File: src/rtl/queue_server_if.sv
// Handshake bundle between the queue server and its queue / sequencer.
// The server side takes the slave modport; whoever drives the queue status takes master.
interface queue_server_if;
   logic       enable;
   logic       pause;
   logic [4:0] size;
   logic       push;
   logic [3:0] service_time;
   logic       pop;
   logic       busy;
   logic       done;
   logic [3:0] head;
   logic [7:0] served_count;

   modport master (
      output enable, pause, size, push, service_time,
      input  pop, busy, done, head, served_count
   );

   modport slave (
      input  enable, pause, size, push, service_time,
      output pop, busy, done, head, served_count
   );
endinterface

File: src/rtl/queue_server.sv
// Queue server: fetches one entry from an external queue, holds it for a
// programmable service time, then reports completion and keeps a saturating tally.
//
// state | meaning
// ------+----------------------------------------------------------
// IDLE  | waiting for enable with a non-empty queue
// FETCH | pop asserted until the queue accepts it (push wins ties)
// SERVE | down-counting the service timer, frozen while pause=1
// DONE  | one-cycle completion pulse, then chain or go idle
module queue_server (
   input  logic           clk,
   input  logic           rst,
   queue_server_if.slave  qs
);

   typedef enum logic [1:0] {IDLE, FETCH, SERVE, DONE} state_t;

   state_t     state, state_nxt;
   logic [3:0] timer, timer_nxt;
   logic [3:0] head, head_nxt;
   logic [7:0] served_count, served_count_nxt;
   logic       accept;

   // The queue gives a simultaneous push priority unless it is already full.
   assign accept = (state == FETCH) && (qs.size != 5'd0) &&
                   !(qs.push && (qs.size < 5'd16));

   always_ff @(posedge clk or posedge rst) begin
      if (rst) begin
         state        <= IDLE;
         timer        <= 4'd0;
         head         <= 4'd0;
         served_count <= 8'd0;
      end else begin
         state        <= state_nxt;
         timer        <= timer_nxt;
         head         <= head_nxt;
         served_count <= served_count_nxt;
      end
   end

   always_comb begin
      state_nxt        = state;
      timer_nxt        = timer;
      head_nxt         = head;
      served_count_nxt = served_count;
      case (state)
         IDLE: begin
            if (qs.enable && (qs.size != 5'd0)) state_nxt = FETCH;
         end
         FETCH: begin
            if (accept) begin
               head_nxt  = head + 4'd1;
               timer_nxt = (qs.service_time == 4'd0) ? 4'd1 : qs.service_time;
               state_nxt = SERVE;
            end else if (qs.size == 5'd0) begin
               state_nxt = IDLE;
            end
         end
         SERVE: begin
            if (!qs.pause) begin
               timer_nxt = (timer == 4'd0) ? 4'd0 : timer - 4'd1;
               // Count on entry to DONE so the tally is current while done is high.
               if (timer <= 4'd1) begin
                  state_nxt = DONE;
                  if (served_count != 8'hFF) served_count_nxt = served_count + 8'd1;
               end
            end
         end
         DONE: begin
            state_nxt = (qs.enable && (qs.size != 5'd0)) ? FETCH : IDLE;
         end
         default: state_nxt = IDLE;
      endcase
   end

   assign qs.pop          = (state == FETCH);
   assign qs.busy         = (state != IDLE);
   assign qs.done         = (state == DONE);
   assign qs.head         = head;
   assign qs.served_count = served_count;

endmodule

File: src/flat_wrapper.sv
// flat-port wrapper written by rule: the top's interface ports become plain ports
module queue_server_flat 
  (clk, rst, qs_enable, qs_pause, qs_size, qs_push, qs_service_time, qs_pop, qs_busy, qs_done, qs_head, qs_served_count);
  queue_server_if qs_i ();
  input  logic clk;
  input  logic rst;
  input wire logic [$bits(qs_i.enable)-1:0] qs_enable;
  input wire logic [$bits(qs_i.pause)-1:0] qs_pause;
  input wire logic [$bits(qs_i.size)-1:0] qs_size;
  input wire logic [$bits(qs_i.push)-1:0] qs_push;
  input wire logic [$bits(qs_i.service_time)-1:0] qs_service_time;
  output wire logic [$bits(qs_i.pop)-1:0] qs_pop;
  output wire logic [$bits(qs_i.busy)-1:0] qs_busy;
  output wire logic [$bits(qs_i.done)-1:0] qs_done;
  output wire logic [$bits(qs_i.head)-1:0] qs_head;
  output wire logic [$bits(qs_i.served_count)-1:0] qs_served_count;
  assign qs_i.enable = qs_enable;
  assign qs_i.pause = qs_pause;
  assign qs_i.size = qs_size;
  assign qs_i.push = qs_push;
  assign qs_i.service_time = qs_service_time;
  assign qs_pop = qs_i.pop;
  assign qs_busy = qs_i.busy;
  assign qs_done = qs_i.done;
  assign qs_head = qs_i.head;
  assign qs_served_count = qs_i.served_count;
  queue_server u_core (.clk(clk), .rst(rst), .qs(qs_i));
endmodule
File: config.mk
export PLATFORM = asap7
export DESIGN_NAME = queue_server_flat
export DESIGN_NICKNAME = d
export VERILOG_FILES = /design/src/rtl/queue_server_if.sv /design/src/rtl/queue_server.sv /design/src/flat_wrapper.sv
export SDC_FILE = /design/constraint.sdc
export NUM_CORES = 1
export LEC_CHECK = 0
export BUFFER_PORTS_ARGS = -buffer_cell BUFx2_ASAP7_75t_R
export CAP_MARGIN = 0
export CORE_MARGIN = 2.5
export CORE_UTILIZATION = 40
export CORNER = TC
export CTS_BUF_LIST = BUFx4_ASAP7_75t_R BUFx8_ASAP7_75t_R
export CTS_CLUSTER_DIAMETER = 30
export DETAILED_ROUTE_END_ITERATION = 12
export MAX_ROUTING_LAYER = M5
export PLACE_DENSITY_LB_ADDON = 0.25
export SLEW_MARGIN = 20
export SYNTH_ARGS = -nofsm -noshare
export SYNTH_HDL_FRONTEND = slang
export SYNTH_SLANG_ARGS = --single-unit
File: constraint.sdc
# times in ps, capacitances in fF
create_clock -name clk -period 695 [get_ports clk]
set_input_delay 69.5 -clock clk [delete_from_list [all_inputs] [get_ports clk]]
set_output_delay 69.5 -clock clk [all_outputs]
set_load 2 [all_outputs]
==> run summary, run 1 <==
status = completed
Yosys top cell area share = 0.430
Post-Syn Instances = 115
crit path DAT = 242 ps
Post CTS Setup Buffer Count = 0
Pwr Density = 8730 nW/um^2
Max Cap Viol = 0
area delta synth->final = 27.0%
worst hold path class = in2async
fin worst setup slack = 384 ps
Die Height = 11.3 microns
worst slew pin tran = 155 ps
via/cell ratio = 6.07
share of layout cells above drive strength 1 = 0.323
NumNets Final = 176
GRT Overall Usage = 0.0447
Leak = 12.9 nW
CP Class = reg2out
Core ar. = 36.9 sq um
initial core utilization = 0.430
vias in the first global route = 1175
htree depth = 1
Yosys cell types = 27
Area contributors post-synth = DFFASRHQNx1, INVx1, OR4x1
Finish-stage setup viols = 0
final setup TNS = 0 ps
Yosys top cell by area = DFFASRHQNx1
period utilization = 0.448
Final min period = 311 ps
final hold violations = 0
Setup crit start = u_core.state[0]
Inserted Diodes = 0
# IOs = 29
Initial DRC Count = 44
FP Rows = 22
CTS buffer count = 3
maximum vdd drop = 1.96 mV
unrepaired setup endpoints after global routing = false
clk sink count = 18
total die area = 128 sq um
gpl congestion = 0.574
GRT Residual Overflow = 0
first-pass GRT wire length = 560 microns
DP Worst Slack = 442 ps
Fmax = 3210 MHz
Pwr Total = 0.176 mW
#FFs+latches synth = 18
post-route cell area = 20.2 sq um
Post-synth top cells = INVx1, DFFASRHQNx1, OR4x1
worst-skew pair later-pin latency = 52 ps
Post-Syn Area = 15.9 sq um
clk slew on worst S/H paths = 22 ps
chip width = 11.3 microns
Bufs on Longest Clock Path = 2
hold_buf cts = 0
synth warn = 1
worst reg2reg path depth = 4
reg2reg start = u_core.state[1]
dpl hpwl = 292 microns
final WL = 352 microns
final routed DRC violation total = 0
Placed Area = 19.7 sq um
final-layout fill cell count = 211
total vias in the final route = 1244
pin count of the biggest net entering global routing = 19
CP endpoint kind = primary output
First-pass DRT Iterations = 3
cell with the most instances after synthesis = INVx1
Final ANT Viol Nets = 0
worst path required time = 626 ps
drt wl/cell = 1.72 microns
Max-slew headroom = 0.516
TritonCTS clock tree = built
Synth Area per Inst = 0.138 sq um
Final Max Tran Viols = 0
root buffer cell = BUFx4
clock skew = 3.28 ps
CP Launch Type = flop
Port-buffer cells = 28
CTS resizes = 0
register area share after synthesis = 0.430
ys flop type = DFFASRHQNx1
async set-reset flop share out of synthesis = 1.00
highest fanout seen on the critical path = 8
[path summary, 6_finish.rpt]
path | to | slack, ps
worst max-delay path | qs_pop | 384
worst min-delay path | u_core.qs.head[2] | 50
worst max register to register | u_core.qs.served_count[0] | 447
worst min register to register | u_core.qs.served_count[7] | 62
max in group asynchronous | u_core.state[0] | 614
min in group clk | u_core.timer[2] | 58
[layout make-up]
cell class,instances,area [sq um],share of cell area
repair buffers,28,2.04,0.101
well taps,44,1.28,0.0636
clock buffers,4,0.481,0.0239
flip-flops and latches,18,6.82,0.338
tie cells,18,0.787,0.0390
inverters,25,1.15,0.0571
multi-input cells,68,7.60,0.377
[stage by stage]
stage	utilization	hold WS, ps	cells
finish	0.547	49.8	205
global route	0.547	56.6	205
CTS	0.547	52.8	205
detailed placement	0.534	63.8	201
global placement	0.534	61.6	201
floorplan	-	59.4	132
[registers in the layout (all words and copies together), names as in the netlist]
| name | cells |
|---|---|
| u_core.qs.served_count | 8 |
| u_core.state | 2 |
| u_core.timer | 4 |
| u_core.qs.head | 4 |
[layout by cell type, fill, tap and decap left out, drive strengths merged]
cell type	count
AND2	4
DFFASRHQN	18
OA31	1
NOR2	3
AND4	4
OA21	1
XNOR2	9
BUF	32
NOR3	1
INV	25
OAI21	5
AOI21	3
AO21	3
OR5	4
NAND2	5
OA211	3
AND3	1
TIEHI	18
OR2	2
OR3	8
AND5	1
AO32	2
OR4	8
[worst max-delay path, cell delays in order (launching register included)]
cell and delay [ps]:
DFFASRHQNx1 92, INVx3 20, NAND2x1 38, INVx2 15, BUFx2 25
[metal layers]
layer / vias up / wire, microns / share of wire / global-route usage
M5: 0 / 14 / 0.040 / 0.0118
M3: 93 / 161 / 0.46 / 0.0620
M7: - / 0 / 0 / -
M1: 457 / - / - / -
M6: 0 / 0 / 0 / -
M4: 18 / 48 / 0.14 / 0.0228
M2: 676 / 126 / 0.36 / 0.0718
[report_power, final]
group | total [mW] | leakage, nW | switching [mW] | internal [mW]
Combinational | 0.0853 | 9.03 | 0.0452 | 0.0400
Clock | 0.0220 | 0.597 | 0.00940 | 0.0126
Sequential | 0.0688 | 3.31 | 0.0179 | 0.0510
[logic make-up after synthesis]
kind of cell / synth area share
and+or+nand+nor: 0.252
buffers and inverters: 0.0891
AOI/OAI and AO/OA: 0.132
DFF: 0.430
xor gates and xnor gates: 0.0946
other: 0.00275
No activity file was read; power rests on OpenSTA's default activity.
==> run 2, diff against run 1 <==
- ABC_AREA: not set -> 1
- clock period: 695 -> 285 ps (I/O delays scaled with it)
==> run summary, run 2 <==
First-pass DRT Iterations = 2 (-1)
Switching Fraction = 0.433 (+0.0210)
Post-synth top cells = INVx1, DFFASRHQNx1, OAI21x1
total die area = 139 sq um (+8.6%)
CP most frequent cell = NAND2x2
Fmax = 3820 MHz
Yosys cell types = 25 (-7.4%)
M4 Track Usage GR = 0.0186 (-0.00418)
# IOs = 29 (unchanged)
FF+latch area = 6.82 sq um (unchanged)
final setup TNS = 0 ps (unchanged)
hold_buf cts = 0 (unchanged)
Pwr Total = 0.550 mW (+210%)
GR peak layer = M3
Clk pwr share = 0.100 (-0.025)
worst path required time = 323 ps (-303 ps)
M4 WL = 27 microns (-44%)
max reg flops = 8 (unchanged)
root buffer cell = BUFx4
unrepaired setup endpoints after global routing = false
WHS = 9.42 ps (-40.4 ps)
DP Worst Slack = 23.4 ps (-419 ps)
highest fanout seen on the critical path = 9 (+1)
register area share after synthesis = 0.371 (-0.0583)
Core ar. = 43.4 sq um (+18%)
fin worst setup slack = 22.9 ps (-361 ps)
Final ANT Viol Nets = 0 (unchanged)
clk slew on worst S/H paths = 21 ps (about the same)
chip width = 11.8 microns (+4.2%)
Max-slew headroom = 0.527 (+0.0110)
Routed M2 length = 116 microns (-7.9%)
Finish-stage setup viols = 0 (unchanged)
ys flop type = DFFASRHQNx1
Max Cap Viol = 0 (unchanged)
Largest regs = u_core.qs.served_count: 8 flops, u_core.qs.head: 4 flops, u_core.timer: 4 flops
Worst path slowest cell = DFFASRHQNx1
final routed DRC violation total = 0 (unchanged)
cell with the most instances after synthesis = INVx1
CP Launch Type = flop
Bufs on Longest Clock Path = 2 (unchanged)
initial core utilization = 0.423 (-0.00706)
combinational power share = 0.598 (+0.114)
async set-reset flop share out of synthesis = 1.00 (unchanged)
clk sink count = 18 (unchanged)
Pwr Density = 23900 nW/um^2 (+170%)
P_sw = 0.238 mW (+230%)
vias in the first global route = 1208 (+2.8%)
Yosys top cell area share = 0.371 (-0.0583)
Reg power frac = 0.302 (-0.089)
crit path DAT = 300 ps (+58 ps)
pin count of the biggest net entering global routing = 19 (unchanged)
CP endpoint kind = flop
crit path cell chain = INVx5, NAND2x2, NOR2x2, NAND2x2, AOI21x1, BUFx3, XOR2x2
Initial DRC Count = 8 (-82%)
TritonCTS clock tree = built
area delta synth->final = 25.2%
CP Class = reg2reg
NumNets Final = 199 (+13%)
period utilization = 0.920
GRT Overall Usage = 0.0418 (-0.00289)
M3 WL post-DR = 162 microns (+0.62%)
worst hold path class = in2async
Yosys top cell by area = DFFASRHQNx1
htree depth = 1 (unchanged)
Final Max Tran Viols = 0 (unchanged)
CTS resizes = 0 (unchanged)
final WL = 342 microns (-2.8%)
#FFs+latches synth = 18 (unchanged)
Post-Syn Area = 18.4 sq um (+16%)
share of layout cells above drive strength 1 = 0.359 (+0.0357)
M3 usage = 0.0617 (-0.000386)
Die Height = 11.8 microns (+4.2%)
Synth Area per Inst = 0.138 sq um (about the same)
status = completed
crit-path max cell delay = 74 ps (-18 ps)
Post CTS Setup Buffer Count = 0 (unchanged)
Area contributors post-synth = DFFASRHQNx1, XOR2x2, OAI21x1
M2 global-route usage = 0.0587 (-0.0131)
gpl congestion = 0.539 (-6.1%)
dpl hpwl = 300 microns (+2.8%)
CTS buffer count = 3 (unchanged)
worst-skew pair later-pin latency = 51 ps (about the same)
total vias in the final route = 1196 (-3.9%)
Leak = 14.8 nW (+14%)
Inserted Diodes = 0 (unchanged)
GRT Residual Overflow = 0 (unchanged)
final-layout fill cell count = 252 (+19%)
synth warn = 1 (unchanged)
internal power = 0.312 mW (+200%)
multi-input logic area = 9.70 sq um (+28%)
FP Rows = 24 (+9.1%)
Post-Syn Instances = 133 (+16%)
worst slew pin tran = 151 ps (-3.53 ps)
via/cell ratio = 5.16 (-15%)
final hold violations = 0 (unchanged)
Port-buffer cells = 28 (unchanged)
clock skew = 2.53 ps (-0.751 ps)
maximum vdd drop = 3.58 mV (+82%)
drt wl/cell = 1.47 microns (-14%)
most common cell after layout, fill and taps aside = BUFx2
register with the most flip-flops = u_core.qs.served_count
commonest non-fill, non-tap cells in the layout = BUFx2, INVx1, DFFASRHQNx1, TIEHIx1, OAI21x1
first-pass GRT wire length = 568 microns (+1.4%)
Final min period = 262 ps
## run 2: cell count changes in the layout (fill, tap and decap cells not counted), moves of 5 or more
cell	before	now
XOR2x2	0	11
OAI21x1	5	14
NOR2x1	3	11
OR4x1	8	0
BUFx3	0	6
NAND2x1	5	11
XNOR2x2	5	0
## run 2: metal layers
metal / share of wire / up-vias
M6: 0 / 0
M5: 0.11 / 0
M7: 0 / -
M2: 0.34 / 625
M1: - / 495
M4: 0.079 / 23
M3: 0.47 / 53
## run 2: cell families (layout without fill, tap and decap cells)
logic type	Yosys count	in the layout	share of synthesized area
flops	18	18	0.371
buf+inv	30	64	0.0984
xor+xnor	11	11	0.0960
other cells	1	18	0.00238
simple gates	44	44	0.248
compound gates	29	29	0.183
## run 2: power by group through the flow
stage	sequential, mW	clock, mW	combinational [mW]
2_1_floorplan	0.164	0	0.277
3_3_place_gp	0.167	0	0.328
3_5_place_dp	0.169	0	0.333
4_1_cts	0.167	0.0556	0.334
5_1_grt	0.170	0.0566	0.349
6_report	0.166	0.0548	0.329
## run 2: worst paths after layout
| kind | from | end | slack [ps] | cells after the start |
|---|---|---|---|---|
| setup / recovery | u_core.state[1] | u_core.qs.served_count[0] | 23 | 7 |
| hold / removal | rst | u_core.qs.head[3] | 9 | 2 |
| setup reg to reg | u_core.state[1] | u_core.qs.served_count[0] | 23 | 7 |
| hold reg to reg | u_core.qs.served_count[7] | u_core.qs.served_count[7] | 56 | 1 |
| max in group asynchronous | rst | u_core.timer[2] | 247 | 2 |
| min in group clk | qs_service_time[3] | u_core.timer[3] | 10 | 4 |
## run 2: cell type report
type | instances | share of cell area
clock buffer | 4 | 0.0209
inverter | 26 | 0.0545
multi-input combinational | 84 | 0.421
sequential | 18 | 0.297
tap | 48 | 0.0608
tie | 18 | 0.0342
timing repair buffer | 34 | 0.112
## run 2: critical path: cells and delay by family (launching register included)
family	cells	cell delay, ps
AOI/OAI and AO/OA	1	22
and+or+nand+nor	3	61
buffers and inverters	2	52
xor gates and xnor gates	1	37
DFF	1	74
## run 2: stage by stage
stage               instances  utilization  area (sq um)
floorplan                 150            -          19.1
global placement          228        0.519          22.5
detailed placement        228        0.519          22.5
CTS                       232        0.530          23.0
global route              232        0.530          23.0
finish                    232        0.530          23.0
==> run 3, diff against run 2 <==
- CELL_PAD_IN_SITES_DETAIL_PLACEMENT: not set -> 0
- CELL_PAD_IN_SITES_GLOBAL_PLACEMENT: not set -> 1
==> run summary, run 3 (synthesis gave the netlist of run 2 again) <==
Non-Filler Instances = 232 (unchanged)
Final Max Tran Viols = 0 (unchanged)
Final min period = 263 ps (+1.06 ps)
FF+latch area = 6.82 sq um (unchanged)
dpl hpwl = 291 microns (-2.9%)
Die Height = 11.8 microns (unchanged)
most common cell after layout, fill and taps aside = BUFx2
CTS buffer count = 3 (unchanged)
total vias in the final route = 1216 (+1.7%)
CP Buf/Inv Count = 2 (unchanged)
Inserted Diodes = 0 (unchanged)
final setup TNS = 0 ps (unchanged)
NumNets Final = 199 (unchanged)
Initial DRC Count = 26 (+18)
clock skew = 2.12 ps (-0.406 ps)
commonest non-fill, non-tap cells in the layout = BUFx2, INVx1, DFFASRHQNx1, TIEHIx1, OAI21x1
final hold violations = 0 (unchanged)
worst hold path class = in2reg
initial core utilization = 0.423 (unchanged)
worst hold endpoint = u_core.timer[3]
CTS resizes = 0 (unchanged)
Fmax = 3800 MHz (-0.40%)
clk sink count = 18 (unchanged)
vias in the first global route = 1135 (-6.0%)
period utilization = 0.923 (+0.00371)
GRT Residual Overflow = 0 (unchanged)
Port-buffer cells = 28 (unchanged)
# IOs = 29 (unchanged)
CP endpoint kind = flop
final routed DRC violation total = 0 (unchanged)
R2R Setup Slk = 22 ps (about the same)
final-layout fill cell count = 244 (-3.2%)
worst reg2reg path depth = 7 (unchanged)
worst-skew pair later-pin latency = 51 ps (about the same)
crit path DAT = 299 ps (about the same)
highest fanout seen on the critical path = 9 (unchanged)
CP Launch Type = flop
pin count of the biggest net entering global routing = 19 (unchanged)
root buffer cell = BUFx4
worst path required time = 320 ps (-2 ps)
share of layout cells above drive strength 1 = 0.359 (unchanged)
area delta synth->final = 25.2% (unchanged)
Bufs on Longest Clock Path = 2 (unchanged)
status = completed
Leak = 14.8 nW (unchanged)
Post CTS Setup Buffer Count = 0 (unchanged)
Final ANT Viol Nets = 0 (unchanged)
CP top delay family = flip-flops
first-pass GRT wire length = 535 microns (-5.8%)
hold path depth = 4
crit-path max cell delay = 74 ps (about the same)
clk slew on worst S/H paths = 21 ps (about the same)
GRT Overall Usage = 0.0388 (-0.00296)
Max-slew headroom = 0.515 (-0.0123)
CP Class = reg2reg
CP most frequent cell = NAND2x2
Finish-stage setup viols = 0 (unchanged)
Pwr Density = 23900 nW/um^2 (-0.18%)
Pwr Total = 0.549 mW (-0.18%)
Core ar. = 43.4 sq um (unchanged)
total die area = 139 sq um (unchanged)
TritonCTS clock tree = built
register with the most flip-flops = u_core.qs.served_count
drt wl/cell = 1.44 microns (-2.3%)
reg2reg start = u_core.state[1]
via/cell ratio = 5.24 (+1.7%)
gpl congestion = 0.530 (-1.7%)
Max Cap Viol = 0 (unchanged)
Worst path slowest cell = DFFASRHQNx1
Hold Path Origin = qs_service_time[3]
FP Rows = 24 (unchanged)
First-pass DRT Iterations = 2 (unchanged)
Largest regs = u_core.qs.served_count: 8 flops, u_core.qs.head: 4 flops, u_core.timer: 4 flops
chip width = 11.8 microns (unchanged)
max reg flops = 8 (unchanged)
hold_buf cts = 0 (unchanged)
unrepaired setup endpoints after global routing = false
maximum vdd drop = 3.96 mV (+11%)
# placed instances = 228 (unchanged)
crit path cell chain = INVx5, NAND2x2, NOR2x2, NAND2x2, AOI21x1, BUFx3, XOR2x2
worst slew pin tran = 155 ps (+3.93 ps)
multi-input logic area = 9.70 sq um (unchanged)
r2r endpoint = u_core.qs.served_count[0]
htree depth = 1 (unchanged)
final WL = 334 microns (-2.3%)
-- run 3: cell counts in the layout (fill, tap and decap cells not counted) --
No cell type changed its count.
-- run 3: per-stage QoR --
step	cell area, sq um	hold slack (ps)	util	setup slack [ps]
6_report	23.0	9.93	0.530	21.8
5_1_grt	23.0	11.2	0.530	14.3
4_1_cts	23.0	10.5	0.530	21.0
3_5_place_dp	22.5	56.4	0.519	25.0
3_3_place_gp	22.5	55.9	0.519	27.4
2_1_floorplan	19.1	43.5	-	43.0
-- run 3: final cells by class --
class	count	area share
multi-input combinational	84	0.421
timing repair buffer	34	0.112
inverter	26	0.0545
tap	48	0.0608
tie	18	0.0342
sequential	18	0.297
clock buffer	4	0.0209
-- run 3: worst max path at each step --
stage	start	end	cells past startpoint
5_1_grt	u_core.state[1]	u_core.qs.served_count[0]	7
3_3_place_gp	u_core.state[1]	u_core.qs.served_count[0]	7
3_5_place_dp	u_core.state[1]	u_core.qs.served_count[0]	7
2_1_floorplan	u_core.qs.served_count[0]	u_core.qs.served_count[2]	7
6_report	u_core.state[1]	u_core.qs.served_count[0]	7
4_1_cts	u_core.state[1]	u_core.qs.served_count[0]	7
-- run 3: power by group --
part	internal (mW)	total [mW]	switching, mW
clock network	0.0308	0.0547	0.0240
logic	0.155	0.329	0.174
registers	0.126	0.165	0.0391
total	0.312	0.549	0.237
-- run 3: worst min-delay path, cell delays in order --
cell     delay (ps)
BUFx2            15
INVx1             9
OR3x1            17
OAI21x1           8
-- run 3: per-layer routing --
| layer | vias up | routed length, microns | track usage |
|---|---|---|---|
| M3 | 45 | 158 | 0.0581 |
| M1 | 495 | - | - |
| M6 | 0 | 0 | - |
| M7 | - | 0 | - |
| M4 | 24 | 22 | 0.0163 |
| M5 | 0 | 32 | 0.0152 |
| M2 | 652 | 120 | 0.0566 |
